`src/rtl/read_pointer_control.sv`:
```
// Read-side pointer controller of the receive elastic buffer: synchronises the
// write Gray pointer, tracks fill level, advances the read address and compensates drift.
module read_pointer_control #(
  parameter int DATA_WIDTH     = 10,
  parameter int BUFFER_DEPTH   = 16,
  parameter int LOW_THRESHOLD  = 4,
  parameter int HIGH_THRESHOLD = 12
) (
  input  logic                             read_clk,
  input  logic                             rst,
  input  logic [DATA_WIDTH-1:0]            mem_data,
  input  logic [$clog2(BUFFER_DEPTH):0]    gray_write_pointer,
  output logic [$clog2(BUFFER_DEPTH):0]    read_address,
  output logic [$clog2(BUFFER_DEPTH):0]    gray_read_pointer,
  output logic [DATA_WIDTH-1:0]            data_out,
  output logic                             data_valid,
  output logic                             Skp_Inserted,
  output logic                             delete_req,
  output logic                             underflow
);

  localparam int ADDR = $clog2(BUFFER_DEPTH);
  localparam int PW   = ADDR + 1;

  localparam logic [PW-1:0]         LOW_TH  = PW'(LOW_THRESHOLD);
  localparam logic [PW-1:0]         HIGH_TH = PW'(HIGH_THRESHOLD);
  localparam logic [DATA_WIDTH-1:0] SKP_POS = DATA_WIDTH'(10'b0011111001);
  localparam logic [DATA_WIDTH-1:0] SKP_NEG = DATA_WIDTH'(10'b1100000110);

  function automatic logic [PW-1:0] gray_to_bin(input logic [PW-1:0] g);
    logic [PW-1:0] b;
    b = '0;
    for (int i = 0; i < PW; i++) begin
      b[i] = ^(g >> i);
    end
    return b;
  endfunction

  function automatic logic [PW-1:0] bin_to_gray(input logic [PW-1:0] b);
    return b ^ (b >> 1);
  endfunction

  logic [PW-1:0]         wr_gray_meta_q;
  logic [PW-1:0]         wr_gray_sync_q;
  logic [PW-1:0]         read_address_q;
  logic [PW-1:0]         read_address_d;
  logic [DATA_WIDTH-1:0] data_out_q;
  logic [DATA_WIDTH-1:0] data_out_d;
  logic                  data_valid_q;
  logic                  data_valid_d;
  logic                  skp_inserted_q;
  logic                  skp_inserted_d;
  logic                  delete_req_q;
  logic                  delete_req_d;
  logic                  underflow_q;
  logic                  underflow_d;

  logic [PW-1:0] wr_gray_s;
  logic [PW-1:0] wr_bin_s;
  logic [PW-1:0] rd_gray_s;
  logic [PW-1:0] fill_s;
  logic          empty_s;
  logic          is_skp_s;

  // Two-flop synchroniser for the write-domain Gray pointer.
  always_ff @(posedge read_clk or posedge rst) begin
    if (rst) begin
      wr_gray_meta_q <= '0;
      wr_gray_sync_q <= '0;
    end else begin
      wr_gray_meta_q <= gray_write_pointer;
      wr_gray_sync_q <= wr_gray_meta_q;
    end
  end

  assign wr_gray_s = wr_gray_sync_q;
  assign wr_bin_s  = gray_to_bin(wr_gray_s);
  assign rd_gray_s = bin_to_gray(read_address_q);
  // Modulo-2^(ADDR+1) subtraction keeps fill correct across the wrap bit.
  assign fill_s    = wr_bin_s - read_address_q;
  assign empty_s   = (wr_gray_s == rd_gray_s);
  assign is_skp_s  = (mem_data == SKP_POS) || (mem_data == SKP_NEG);

  // Per-cycle read decision: empty, then SKP insertion, then normal advance.
  always_comb begin
    read_address_d = read_address_q;
    data_out_d     = data_out_q;
    data_valid_d   = 1'b0;
    skp_inserted_d = 1'b0;
    underflow_d    = 1'b0;
    delete_req_d   = (fill_s > HIGH_TH);
    if (empty_s) begin
      underflow_d = 1'b1;
    end else if (is_skp_s && (fill_s < LOW_TH) && !skp_inserted_q) begin
      data_out_d     = mem_data;
      data_valid_d   = 1'b1;
      skp_inserted_d = 1'b1;
    end else begin
      read_address_d = read_address_q + PW'(1);
      data_out_d     = mem_data;
      data_valid_d   = 1'b1;
    end
  end

  // Read pointer and registered output state.
  always_ff @(posedge read_clk or posedge rst) begin
    if (rst) begin
      read_address_q <= '0;
      data_out_q     <= '0;
      data_valid_q   <= 1'b0;
      skp_inserted_q <= 1'b0;
      delete_req_q   <= 1'b0;
      underflow_q    <= 1'b0;
    end else begin
      read_address_q <= read_address_d;
      data_out_q     <= data_out_d;
      data_valid_q   <= data_valid_d;
      skp_inserted_q <= skp_inserted_d;
      delete_req_q   <= delete_req_d;
      underflow_q    <= underflow_d;
    end
  end

  assign read_address      = read_address_q;
  assign gray_read_pointer = rd_gray_s;
  assign data_out          = data_out_q;
  assign data_valid        = data_valid_q;
  assign Skp_Inserted      = skp_inserted_q;
  assign delete_req        = delete_req_q;
  assign underflow         = underflow_q;

endmodule

```
`config.mk`:
```
export PLATFORM = ihp-sg13g2
export DESIGN_NAME = read_pointer_control
export DESIGN_NICKNAME = d
export VERILOG_FILES = /design/src/rtl/read_pointer_control.sv
export SDC_FILE = /design/constraint.sdc
export NUM_CORES = 1
export LEC_CHECK = 0
export ABC_AREA = 0
export BUFFER_PORTS_ARGS = -buffer_cell sg13g2_buf_2
export CAP_MARGIN = 20
export CORE_ASPECT_RATIO = 1.1
export CORE_UTILIZATION = 35
export DETAILED_ROUTE_END_ITERATION = 6
export HOLD_SLACK_MARGIN = 0.03
export PLACE_DENSITY_LB_ADDON = 0.05
export SLEW_MARGIN = 30
export SYNTH_ARGS = -nofsm -noshare
export SYNTH_HDL_FRONTEND = slang
export SYNTH_SLANG_ARGS = --single-unit
```
`constraint.sdc`:
```
create_clock -name read_clk -period 4.2 [get_ports read_clk]
set_input_delay 0.84 -clock read_clk [delete_from_list [all_inputs] [get_ports read_clk]]
set_output_delay 0.84 -clock read_clk [all_outputs]
set_load 0.03 [all_outputs]
```
---- Yosys cells after proc, flatten, opt, wreduce, memory -nomap -nowiden ----
Cells that the tools add are included.
word-level totals
  register bits ........................... 29
operators by class
  reductions and logical operators ........ 10
  $lt $le $gt $ge ......................... 2
  multiplexer cells ....................... 4
  bitwise logic cells ..................... 3
  equal/unequal tests ..................... 3
  $add $sub $neg .......................... 2
operator list
  operator                                                     count
  parity 5 bit                                                 5
  == test 10 bit (second input constant)                       1
  == test 10 x 8 -> 1 bit (second input constant)              1
  adder 5 x 1 -> 5 bit (second input constant)                 1
  == test 5 bit                                                1
  > comparator 5 x 4 -> 1 bit (second input constant)          1
  less-than comparator 5 x 3 -> 1 bit (second input constant)  1
  subtractor 5 bit                                             1
  XOR 5 x 4 -> 5 bit                                           1
  2-to-1 mux 1 bit                                             4
  logical AND 1 bit                                            2
  NOT 1 bit                                                    2
  AND reduction 2 bit                                          1
  zero test 1 bit                                              1
  logical OR 1 bit                                             1

---- Depth between registers and ports, before layout ----
Gate-level depths: netlist of run 1.
  depth in word-level cells ............... 7
  mapped depth ............................ 9
  gate-level depth less buffers ........... 7

---- Worst setup path before layout of run 1 ----
Ideal clock, no wire load.
  path kind ............................... input-to-reg
  start ................................... input mem_data[6]
  end ..................................... register read_address_q[4], in the netlist read_address[4]
  required time ........................... 4.069 ns
  library setup time ...................... 0.131 ns
  stages .................................. 8
  slack ................................... 2.455 ns
  data arrival time ....................... 1.614 ns
  path buffers ............................ 1
  path through ............................ inv_1 -> nand4_1 -> or4_1 -> a21oi_1 -> nand3b_1 -> buf_2 -> o21ai_1 -> xnor2_1
on the way
  cells in the longest elaborated chain, start to end .. 6
  elaborated cells on any way between the ends .. 7
ends and longest elaborated chain
  item                                                       line  text
  from (decl)                                                11    input logic [DATA_WIDTH-1:0] mem_data,
  == test 10 x 8 -> 1 bit or == test 10 bit (tied branches)  82    assign is_skp_s = (mem_data == SKP_POS) || (mem_data == SKP_NEG);
  logical OR 1 bit *                                         82
  logical AND 1 bit * (2 in series)                          94    end else if (is_skp_s && (fill_s < LOW_TH) && !skp_inserted_q) begin
  NOT 1 bit (no line) *                                      -
  AND reduction 2 bit (no line) *                            -
  to (signal assigned)                                       115   read_address_q <= read_address_d;
  to (decl)                                                  45    logic [PW-1:0] read_address_q;
Every way passes the cells marked *; elsewhere a longest branch is shown, timed or not.
A chain may end at the register's enable or synchronous reset.

---- Worst setup path in the final report of run 1 ----
  start ................................... input mem_data[6]
  end ..................................... register read_address_q[3], in the netlist read_address[3]
Same word-level chain as after synthesis.

==> results of run 1 <==
-- logic make-up after synthesis --
| logic type | after synthesis | synth area share, % |
|---|---|---|
| buffers and inverters | 20 | 5.35 |
| AOI/OAI and AO/OA | 23 | 8.31 |
| DFF | 29 | 51.7 |
| muxes | 11 | 7.33 |
| xor gates and xnor gates | 17 | 8.98 |
| and+or+nand+nor | 51 | 18.4 |
-- layer usage --
layer | vias to the layer above | share of wire (%)
Metal5 | - | 0
Metal4 | 0 | 0.72
Metal3 | 10 | 42
Metal2 | 542 | 58
Metal1 | 656 | -
-- power by group --
group          internal, mW  switching, mW
clock                0.0802         0.0658
sequential            0.441         0.0311
combinational         0.164          0.245
-- critical path, stage by stage --
cell and delay [ns]:
buf_2 0.06, inv_1 0.04, nand4_1 0.12, or4_1 0.21, a21oi_1 0.09, nand3b_1 0.23
o21ai_1 0.17, xnor2_1 0.11
-- worst max path at each step --
stage | startpoint | end | cells past startpoint | slack, ns
detailed placement | mem_data[6] | read_address[3] | 8 | 2.20
floorplan | mem_data[6] | read_address[4] | 8 | 2.45
global route | read_address[2] | read_address[2] | 10 | 2.25
finish | mem_data[6] | read_address[3] | 8 | 2.41
CTS | read_address[2] | gray_read_pointer[2] | 3 | 2.40
global placement | mem_data[4] | read_address[2] | 8 | 2.23
-- stage by stage --
| step | cell area, sq um | hold slack, ns |
|---|---|---|
| floorplan | 2750 | 0.184 |
| global placement | 3100 | 0.185 |
| detailed placement | 3100 | 0.184 |
| CTS | 3250 | 0.191 |
| global route | 3250 | 0.194 |
| finish | 3250 | 0.192 |
-- layout make-up --
class	count	area [sq um]	area share, %
Clock buffer	9	131	4.02
Clock inverter	3	16.3	0.503
Inverter	12	65.3	2.01
Multi-Input combinational cell	102	1180	36.3
Sequential cell	29	1420	43.7
Timing Repair Buffer	50	435	13.4
-- flip-flops by register name, summed over array words and instances, names as in the netlist --
register,flops
Skp_Inserted,1
read_address,5
data_valid,1
delete_req,1
data_out,10
wr_gray_s,5
underflow,1
wr_gray_meta_q,5
-- cells in the mapped netlist, types with 2 or more instances --
library cell   n
nand2_1        5
buf_2          5
inv_1         12
o21ai_1       12
nand3_1        2
a22oi_1        8
and3_1         2
dfrbpq_1      29
or4_1          2
a21oi_1        2
or2_1          2
xor2_1         6
xnor2_1       11
nor2b_1        4
buf_4          2
nand4_1        6
and2_1         5
and4_1         3
nor2_1         6
nor3_1         5
mux2_1        10
nand2b_1       4
nor4_1         2
==> impl_metrics.ini, run 1 <==
[sta]
tightest_slew_ns = 0.284
finalWorstSetupSlack_ns = 2.41
setup_tns_ns = 0
setup_viol = 0
fmax_mhz = 560
hold_viol_final = 0
fin_skew_ns = 0.00376
drv_fanout = 0
period_needed_ns = 1.79
max-slew-margin-rel_pct = 88.7
finalCritPeriodShare_pct = 42.5
rsz0062_at_grt = no
slew_viol_final = 0

[hold_path]
hp-class = reg -> reg
whs_endpoint = wr_gray_s[3]
whs_path_depth = 0
worstHoldStart = wr_gray_meta_q[3]

[setup_path]
cp-end-kind = flop
crit_type = in -> reg
cp_data_arrival_time_ns = 1.87
crit_required_ns = 4.29
reg2regPathDepth = 10
critPathMaxFanout = 6
timing.rr.start = read_address[2]
cp-start-kind = primary input
r2r_end = read_address[2]
reg2reg_slack_ns = 2.44

[placed_design]
post-dp-hpwl_um = 4160
dp.cells = 193
io_buffers = 40
post-place-ws_ns = 2.20
place.gp.congestion = 0.513

[floorplan]
rows = 24
tap_cells = 0
start_util_pct = 36.1
fp.dieH_um = 128
io_pins = 41
core-area_sq_um = 7620
die_w_um = 119
die_area_sq_um = 15300

[synthesis]
ys_types = 29
synthTopCellsByArea = dfrbpq_1 52%, mux2_1 6.6%, xnor2_1 5.8%, o21ai_1 4.0%, xor2_1 3.2%
syn-instance-count = 151
yosysSeqAreaShare_pct = 51.7
synth_area_per_cell_sq_um = 18.2
synthesis.nets = 168
synth_flop_cell = dfrbpq_1
yosys_register_bits = 29
netlist_area_sq_um = 2750
synth.largest_area_cell = dfrbpq_1
synth_top_area_share_pct = 51.7
yosysWarnings = 1

[power]
p_leak_nw = 285
irDropWorstVdd_v = 0.00205
total_power_mw = 1.03
powerDensity_nw_per_um2 = 316

[grt]
grt_max_degree = 9
use_metal4_pct = 0
top_usage_layer = Metal2
antenna_found_initial = 0
gr-total-overflow = 0
grtUsageTotal_pct = 5.07
grt_pass1_vias = 1337
metal2_usage_pct = 13.4
metal3_usage_pct = 7.62
grt_pass1_wl_um = 8270

[cts]
clock_sink_count = 29
tritoncts = done
clk_pin_slew_ns = 0.04
cts-buffers-inserted = 9
cts_resized = 0
clock_path_buffers = 2
htree_levels = 3
ctsHoldBuffers = 0
clk_latency_ns = 0.22
cts_root_buf = buf_4
postCtsSetupBuffers = 0

[detailed_routing]
wl_metal2_um = 2980
metal4WireLength_um = 37
dr.pass1.iters = 4
viasPerCell = 5.89
drt-initial-drc-count = 67
ant_nets = 0
drc = 0
wl_metal3_um = 2160
routed_wl_um = 5170
wl_per_cell_um = 25.2
route.vias.total = 1208

[final_layout]
final_cells = 205
final_layout_size_suffix_gt1_share_pct = 25.4
area_growth_pct = 18.2
layout.nets = 221
postLayoutCoreUtil_pct = 42.6
fill_cells = 489
final_cell_mix = 40 x buf_2, 29 x dfrbpq_1, 15 x inv_1, 12 x o21ai_1, 11 x xnor2_1
final_common_cell = buf_2
n_antenna_cell = 0

[status]
status = complete, no violations

[run]
drv_cap = 0
(Power assumes the default switching activity.)
==> run 2, diff against run 1 <==
==> constraint.sdc (replaced) <==
create_clock -name read_clk -period 1.6 [get_ports read_clk]
set_input_delay 0.32 -clock read_clk [delete_from_list [all_inputs] [get_ports read_clk]]
set_output_delay 0.32 -clock read_clk [all_outputs]
set_load 0.03 [all_outputs]
==> run 2 against run 1 <==
Net effect: clock power rose to 2.6 times the previous value; sequential share of layout area is 1.2 points lower; global-route usage rose by 0.25 points; worst setup slack got worse by 2.3 ns; wire length is 4.3% higher; sequential power increased to 2.7 times the previous value.
==> impl_metrics.ini, run 2 (synthesis results as in run 1) <==
[cts]
cts_resized = 0
cts_root_buf = buf_4
tritoncts = done
htree_levels = 3
ctsHoldBuffers = 0
clk_pin_slew_ns = 0.04
clock_path_buffers = 2
clk_latency_ns = 0.22
clock_sink_count = 29
cts-buffers-inserted = 9

[floorplan]
start_util_pct = 36.1
rows = 24
tap_cells = 0
core-area_sq_um = 7620
io_pins = 41
die_w_um = 119
die_area_sq_um = 15300
fp.dieH_um = 128

[sta]
slew_viol_final = 0
setup_tns_ns = 0
holdWs_ns = 0.188
period_needed_ns = 1.47
fmax_mhz = 679
tightest_slew_ns = 0.238
max-slew-margin-rel_pct = 90.5
hold_viol_final = 0
finalWorstSetupSlack_ns = 0.127
setup_viol = 0
drv_fanout = 0
finalCritPeriodShare_pct = 92.1
rsz0062_at_grt = no
fin_skew_ns = 0.00490

[power]
irDropWorstVdd_v = 0.00607
powerDensity_nw_per_um2 = 826
p_leak_nw = 284
total_power_mw = 2.76

[run]
drv_cap = 0

[setup_path]
crit_type = reg -> reg
critPathMaxFanout = 8
cp-start-kind = flop
cp_data_arrival_time_ns = 1.58
cp-end-kind = flop
cp_cell_sequence = nor2b_1 > or2_1 > xnor2_1 > or4_1 > buf_1 > mux2_1
crit_required_ns = 1.70
critPathMaxStageDelay_ns = 0.31
crit_slowest_cell = or4_1

[detailed_routing]
wl_metal2_um = 3030
viasPerCell = 5.94
route.vias.total = 1272
wl_per_cell_um = 25.2
drc = 0
drt-initial-drc-count = 101
ant_nets = 0
wl_metal3_um = 2210
routed_wl_um = 5390
dr.pass1.iters = 4
metal4WireLength_um = 153

[placed_design]
post-dp-hpwl_um = 4250
io_buffers = 40
dp.cells = 199
post-place-ws_ns = 0.0960
place.gp.congestion = 0.525
dpl_cell_area_sq_um = 3170

[final_layout]
final_layout_size_suffix_gt1_share_pct = 25.7
largest_register_ffs = 10
n_antenna_cell = 0
layout.nets = 230
final_cell_mix = 41 x buf_2, 29 x dfrbpq_1, 16 x buf_1, 15 x inv_1, 12 x o21ai_1
area_growth_pct = 21.5
final_common_cell = buf_2
final_cells = 214
design_area_sq_um = 3340
postLayoutCoreUtil_pct = 43.8
fill_cells = 471

[grt]
grt_pass1_wl_um = 8540
grt_max_degree = 9
grtUsageTotal_pct = 5.32
grt_pass1_vias = 1348
antenna_found_initial = 0
gr-total-overflow = 0

[hold_path]
hp-class = reg -> reg

[status]
status = complete, no violations
## run 2: critical path: cells and delay by family, from the launching register on
kind | cells | cell delay [ns]
mux | 1 | 0.17
simple gates | 3 | 0.64
xor+xnor | 1 | 0.09
buf+inv | 1 | 0.19
flops | 1 | 0.26
## run 2: final timing paths
check / startpoint / end / slack [ns] / cells after the start
worst min-delay path: wr_gray_meta_q[4] / wr_gray_s[4] / 0.19 / 0
min in group asynchronous: rst / data_out[3] / 0.44 / 2
worst max-delay path: read_address[1] / data_out[2] / 0.13 / 6
worst max register to register: read_address[1] / data_out[2] / 0.13 / 6
worst min register to register: wr_gray_meta_q[4] / wr_gray_s[4] / 0.19 / 0
max in group asynchronous: rst / data_out[5] / 0.85 / 3
## run 2: area by class of cell
cell class | count | area (sq um) | share of cell area [%]
sequential | 29 | 1420 | 42.5
multi-input combinational | 102 | 1180 | 35.4
timing repair buffer | 59 | 526 | 15.8
clock buffer | 9 | 131 | 3.91
inverter | 12 | 65.3 | 1.96
clock inverter | 3 | 16.3 | 0.489
## run 2: where the power goes
part	internal, mW	switching, mW
Sequential	1.16	0.0994
Combinational	0.474	0.644
Clock	0.211	0.176
## run 2: timing repair
action                                 4_1_cts  5_1_grt
endpoints found under the hold margin        0        0
setup endpoints to repair                    0        3
setup buffers                                0        3
## run 2: per-layer routing
layer | global-route usage [%] | part of all wire (%) | vias to the layer above
Metal3 | 7.85 | 41 | 37
Metal1 | - | - | 675
Metal2 | 14.0 | 56 | 560
Metal5 | 0 | 0 | -
Metal4 | 0.252 | 2.8 | 0
==> run 3, diff against run 2 <==
--- a/config.mk
+++ b/config.mk
@@ -11,6 +11,7 @@
 export CORE_ASPECT_RATIO = 1.1
 export CORE_UTILIZATION = 35
 export DETAILED_ROUTE_END_ITERATION = 6
+export GPL_TIMING_DRIVEN = 0
 export HOLD_SLACK_MARGIN = 0.03
 export PLACE_DENSITY_LB_ADDON = 0.05
 export SLEW_MARGIN = 30
==> constraint.sdc (replaced) <==
create_clock -name read_clk -period 1.3 [get_ports read_clk]
set_input_delay 0.26 -clock read_clk [delete_from_list [all_inputs] [get_ports read_clk]]
set_output_delay 0.26 -clock read_clk [all_outputs]
set_load 0.03 [all_outputs]
==> run 3 against run 2 <==
Net effect: the run now ends with setup timing unresolved; final area up 12%; combinational power up 59%; wire length up 7.9%; cell count up 12%; die area unchanged; via count up 7.6%.
==> impl_metrics.ini, run 3 (synthesis results as in run 1) <==
[final_layout]
layout.nets = 252
design_area_sq_um = 3760
largest_register_ffs = 10
final_layout_size_suffix_gt1_share_pct = 34.2
final_cell_mix = 46 x buf_2, 29 x buf_1, 21 x dfrbpq_1, 14 x inv_1, 12 x o21ai_1
n_antenna_cell = 0
area_growth_pct = 36.6
postLayoutCoreUtil_pct = 49.3
final_common_cell = buf_2

[sta]
fin_skew_ns = 0.00440
max-slew-margin-rel_pct = 91.1
rsz0062_at_grt = yes
hold_viol_final = 0
drv_fanout = 0
period_needed_ns = 1.43
fmax_mhz = 697
slew_viol_final = 0
setup_viol = 6
finalWorstSetupSlack_ns = -0.134
tightest_slew_ns = 0.224
finalCritPeriodShare_pct = 110

[cts]
clock_path_buffers = 2
cts_root_buf = buf_4
clk_pin_slew_ns = 0.04
clk_latency_ns = 0.22
htree_levels = 3
cts-buffers-inserted = 9
tritoncts = done
ctsHoldBuffers = 0
clock_sink_count = 29

[setup_path]
endpoint = read_address[4]
crit_type = reg -> reg
crit_required_ns = 1.39
cp_data_arrival_time_ns = 1.53
r2r_end = read_address[4]
reg2regPathDepth = 8
cp-end-kind = flop
worstSetupStartpoint = wr_gray_s[3]
cp-start-kind = flop
critPathMaxFanout = 7
reg2reg_slack_ns = -0.13
timing.rr.start = wr_gray_s[3]

[placed_design]
io_buffers = 40
dpl_cell_area_sq_um = 3260
post-place-ws_ns = -0.382
post-dp-hpwl_um = 4260
place.gp.congestion = 0.522

[power]
irDropWorstVdd_v = 0.00955
p_leak_nw = 263
powerDensity_nw_per_um2 = 1020

[hold_path]
hp-class = in -> reg

[floorplan]
io_pins = 41
rows = 24
die_w_um = 119
tap_cells = 0
core-area_sq_um = 7620
die_area_sq_um = 15300
start_util_pct = 36.1
fp.dieH_um = 128

[grt]
grt_max_degree = 9
antenna_found_initial = 0
grt_pass1_vias = 1438
gr-total-overflow = 0
grt_pass1_wl_um = 9100
grtUsageTotal_pct = 5.60

[detailed_routing]
wl_metal3_um = 2370
drc = 0
drt-initial-drc-count = 87
viasPerCell = 5.70
routed_wl_um = 5820
wl_metal2_um = 3300
metal4WireLength_um = 141
wl_per_cell_um = 24.2
ant_nets = 0
dr.pass1.iters = 4
route.vias.total = 1369

[status]
status = finished with violations
violations = setup timing

[run]
drv_cap = 0
## run 3: cell count changes in the layout (fill, tap and decap cells not counted), sizes merged
cell | before | now
buf | 68 | 94
## run 3: how the worst min path moves through the flow
stage          slack [ns]             startpoint  cells after the start           endpoint
2_1_floorplan        0.18      wr_gray_meta_q[3]                      0       wr_gray_s[3]
3_3_place_gp         0.18      wr_gray_meta_q[0]                      0       wr_gray_s[0]
3_5_place_dp         0.18      wr_gray_meta_q[3]                      0       wr_gray_s[3]
4_1_cts              0.11  gray_write_pointer[0]                      1  wr_gray_meta_q[0]
5_1_grt              0.09  gray_write_pointer[0]                      1  wr_gray_meta_q[0]
6_report             0.13  gray_write_pointer[0]                      1  wr_gray_meta_q[0]
## run 3: layer usage
metal / global-route usage, % / part of all wire [%]
Metal5: 0 / 0
Metal4: 0 / 2.4
Metal2: 14.9 / 57
Metal3: 8.35 / 41
## run 3: area by class of cell
cell class              count  area (sq um)
fillers                   464          3860
flip-flops and latches     29          1440
multi-input cells         102          1200
repair buffers             75           758
clock buffers              13           160
plain buffers               6           123
inverters                  12          67.1
clock inverters             3          16.3
## run 3: critical path, stage by stage (launching register included)
cell and delay [ns]:
dfrbpq_2 0.21, xnor2_1 0.16, mux2_2 0.22, a22oi_1 0.15, and4_1 0.21, nor3_2 0.05, buf_8 0.08, o21ai_1 0.12
xnor2_1 0.11
## run 3: per-stage QoR
stage / instances / TNS [ns] / hold slack (ns) / total power, mW
final: 240 / -0.668 / 0.125 / 3.84
after floorplan: 151 / -0.888 / 0.184 / 2.61
after CTS: 232 / -0.630 / 0.114 / 3.80
after global routing: 240 / -1.60 / 0.0917 / 4.05
after detailed placement: 201 / -5.31 / 0.184 / 3.05
after global placement: 191 / -1.67 / 0.184 / 2.98
## run 3: timing repair
item                       in CTS  in global routing
gates resized for setup        18                  6
pin swaps                      13                 13
gates cloned                    0                  0
setup buffers                  17                  8
hold endpoints to repair        0                  0
setup endpoints to repair      20                 15
## run 3: where the power goes
part / switching (mW) / internal [mW]
clock network: 0.226 / 0.294
registers: 0.101 / 1.44
logic: 0.907 / 0.870
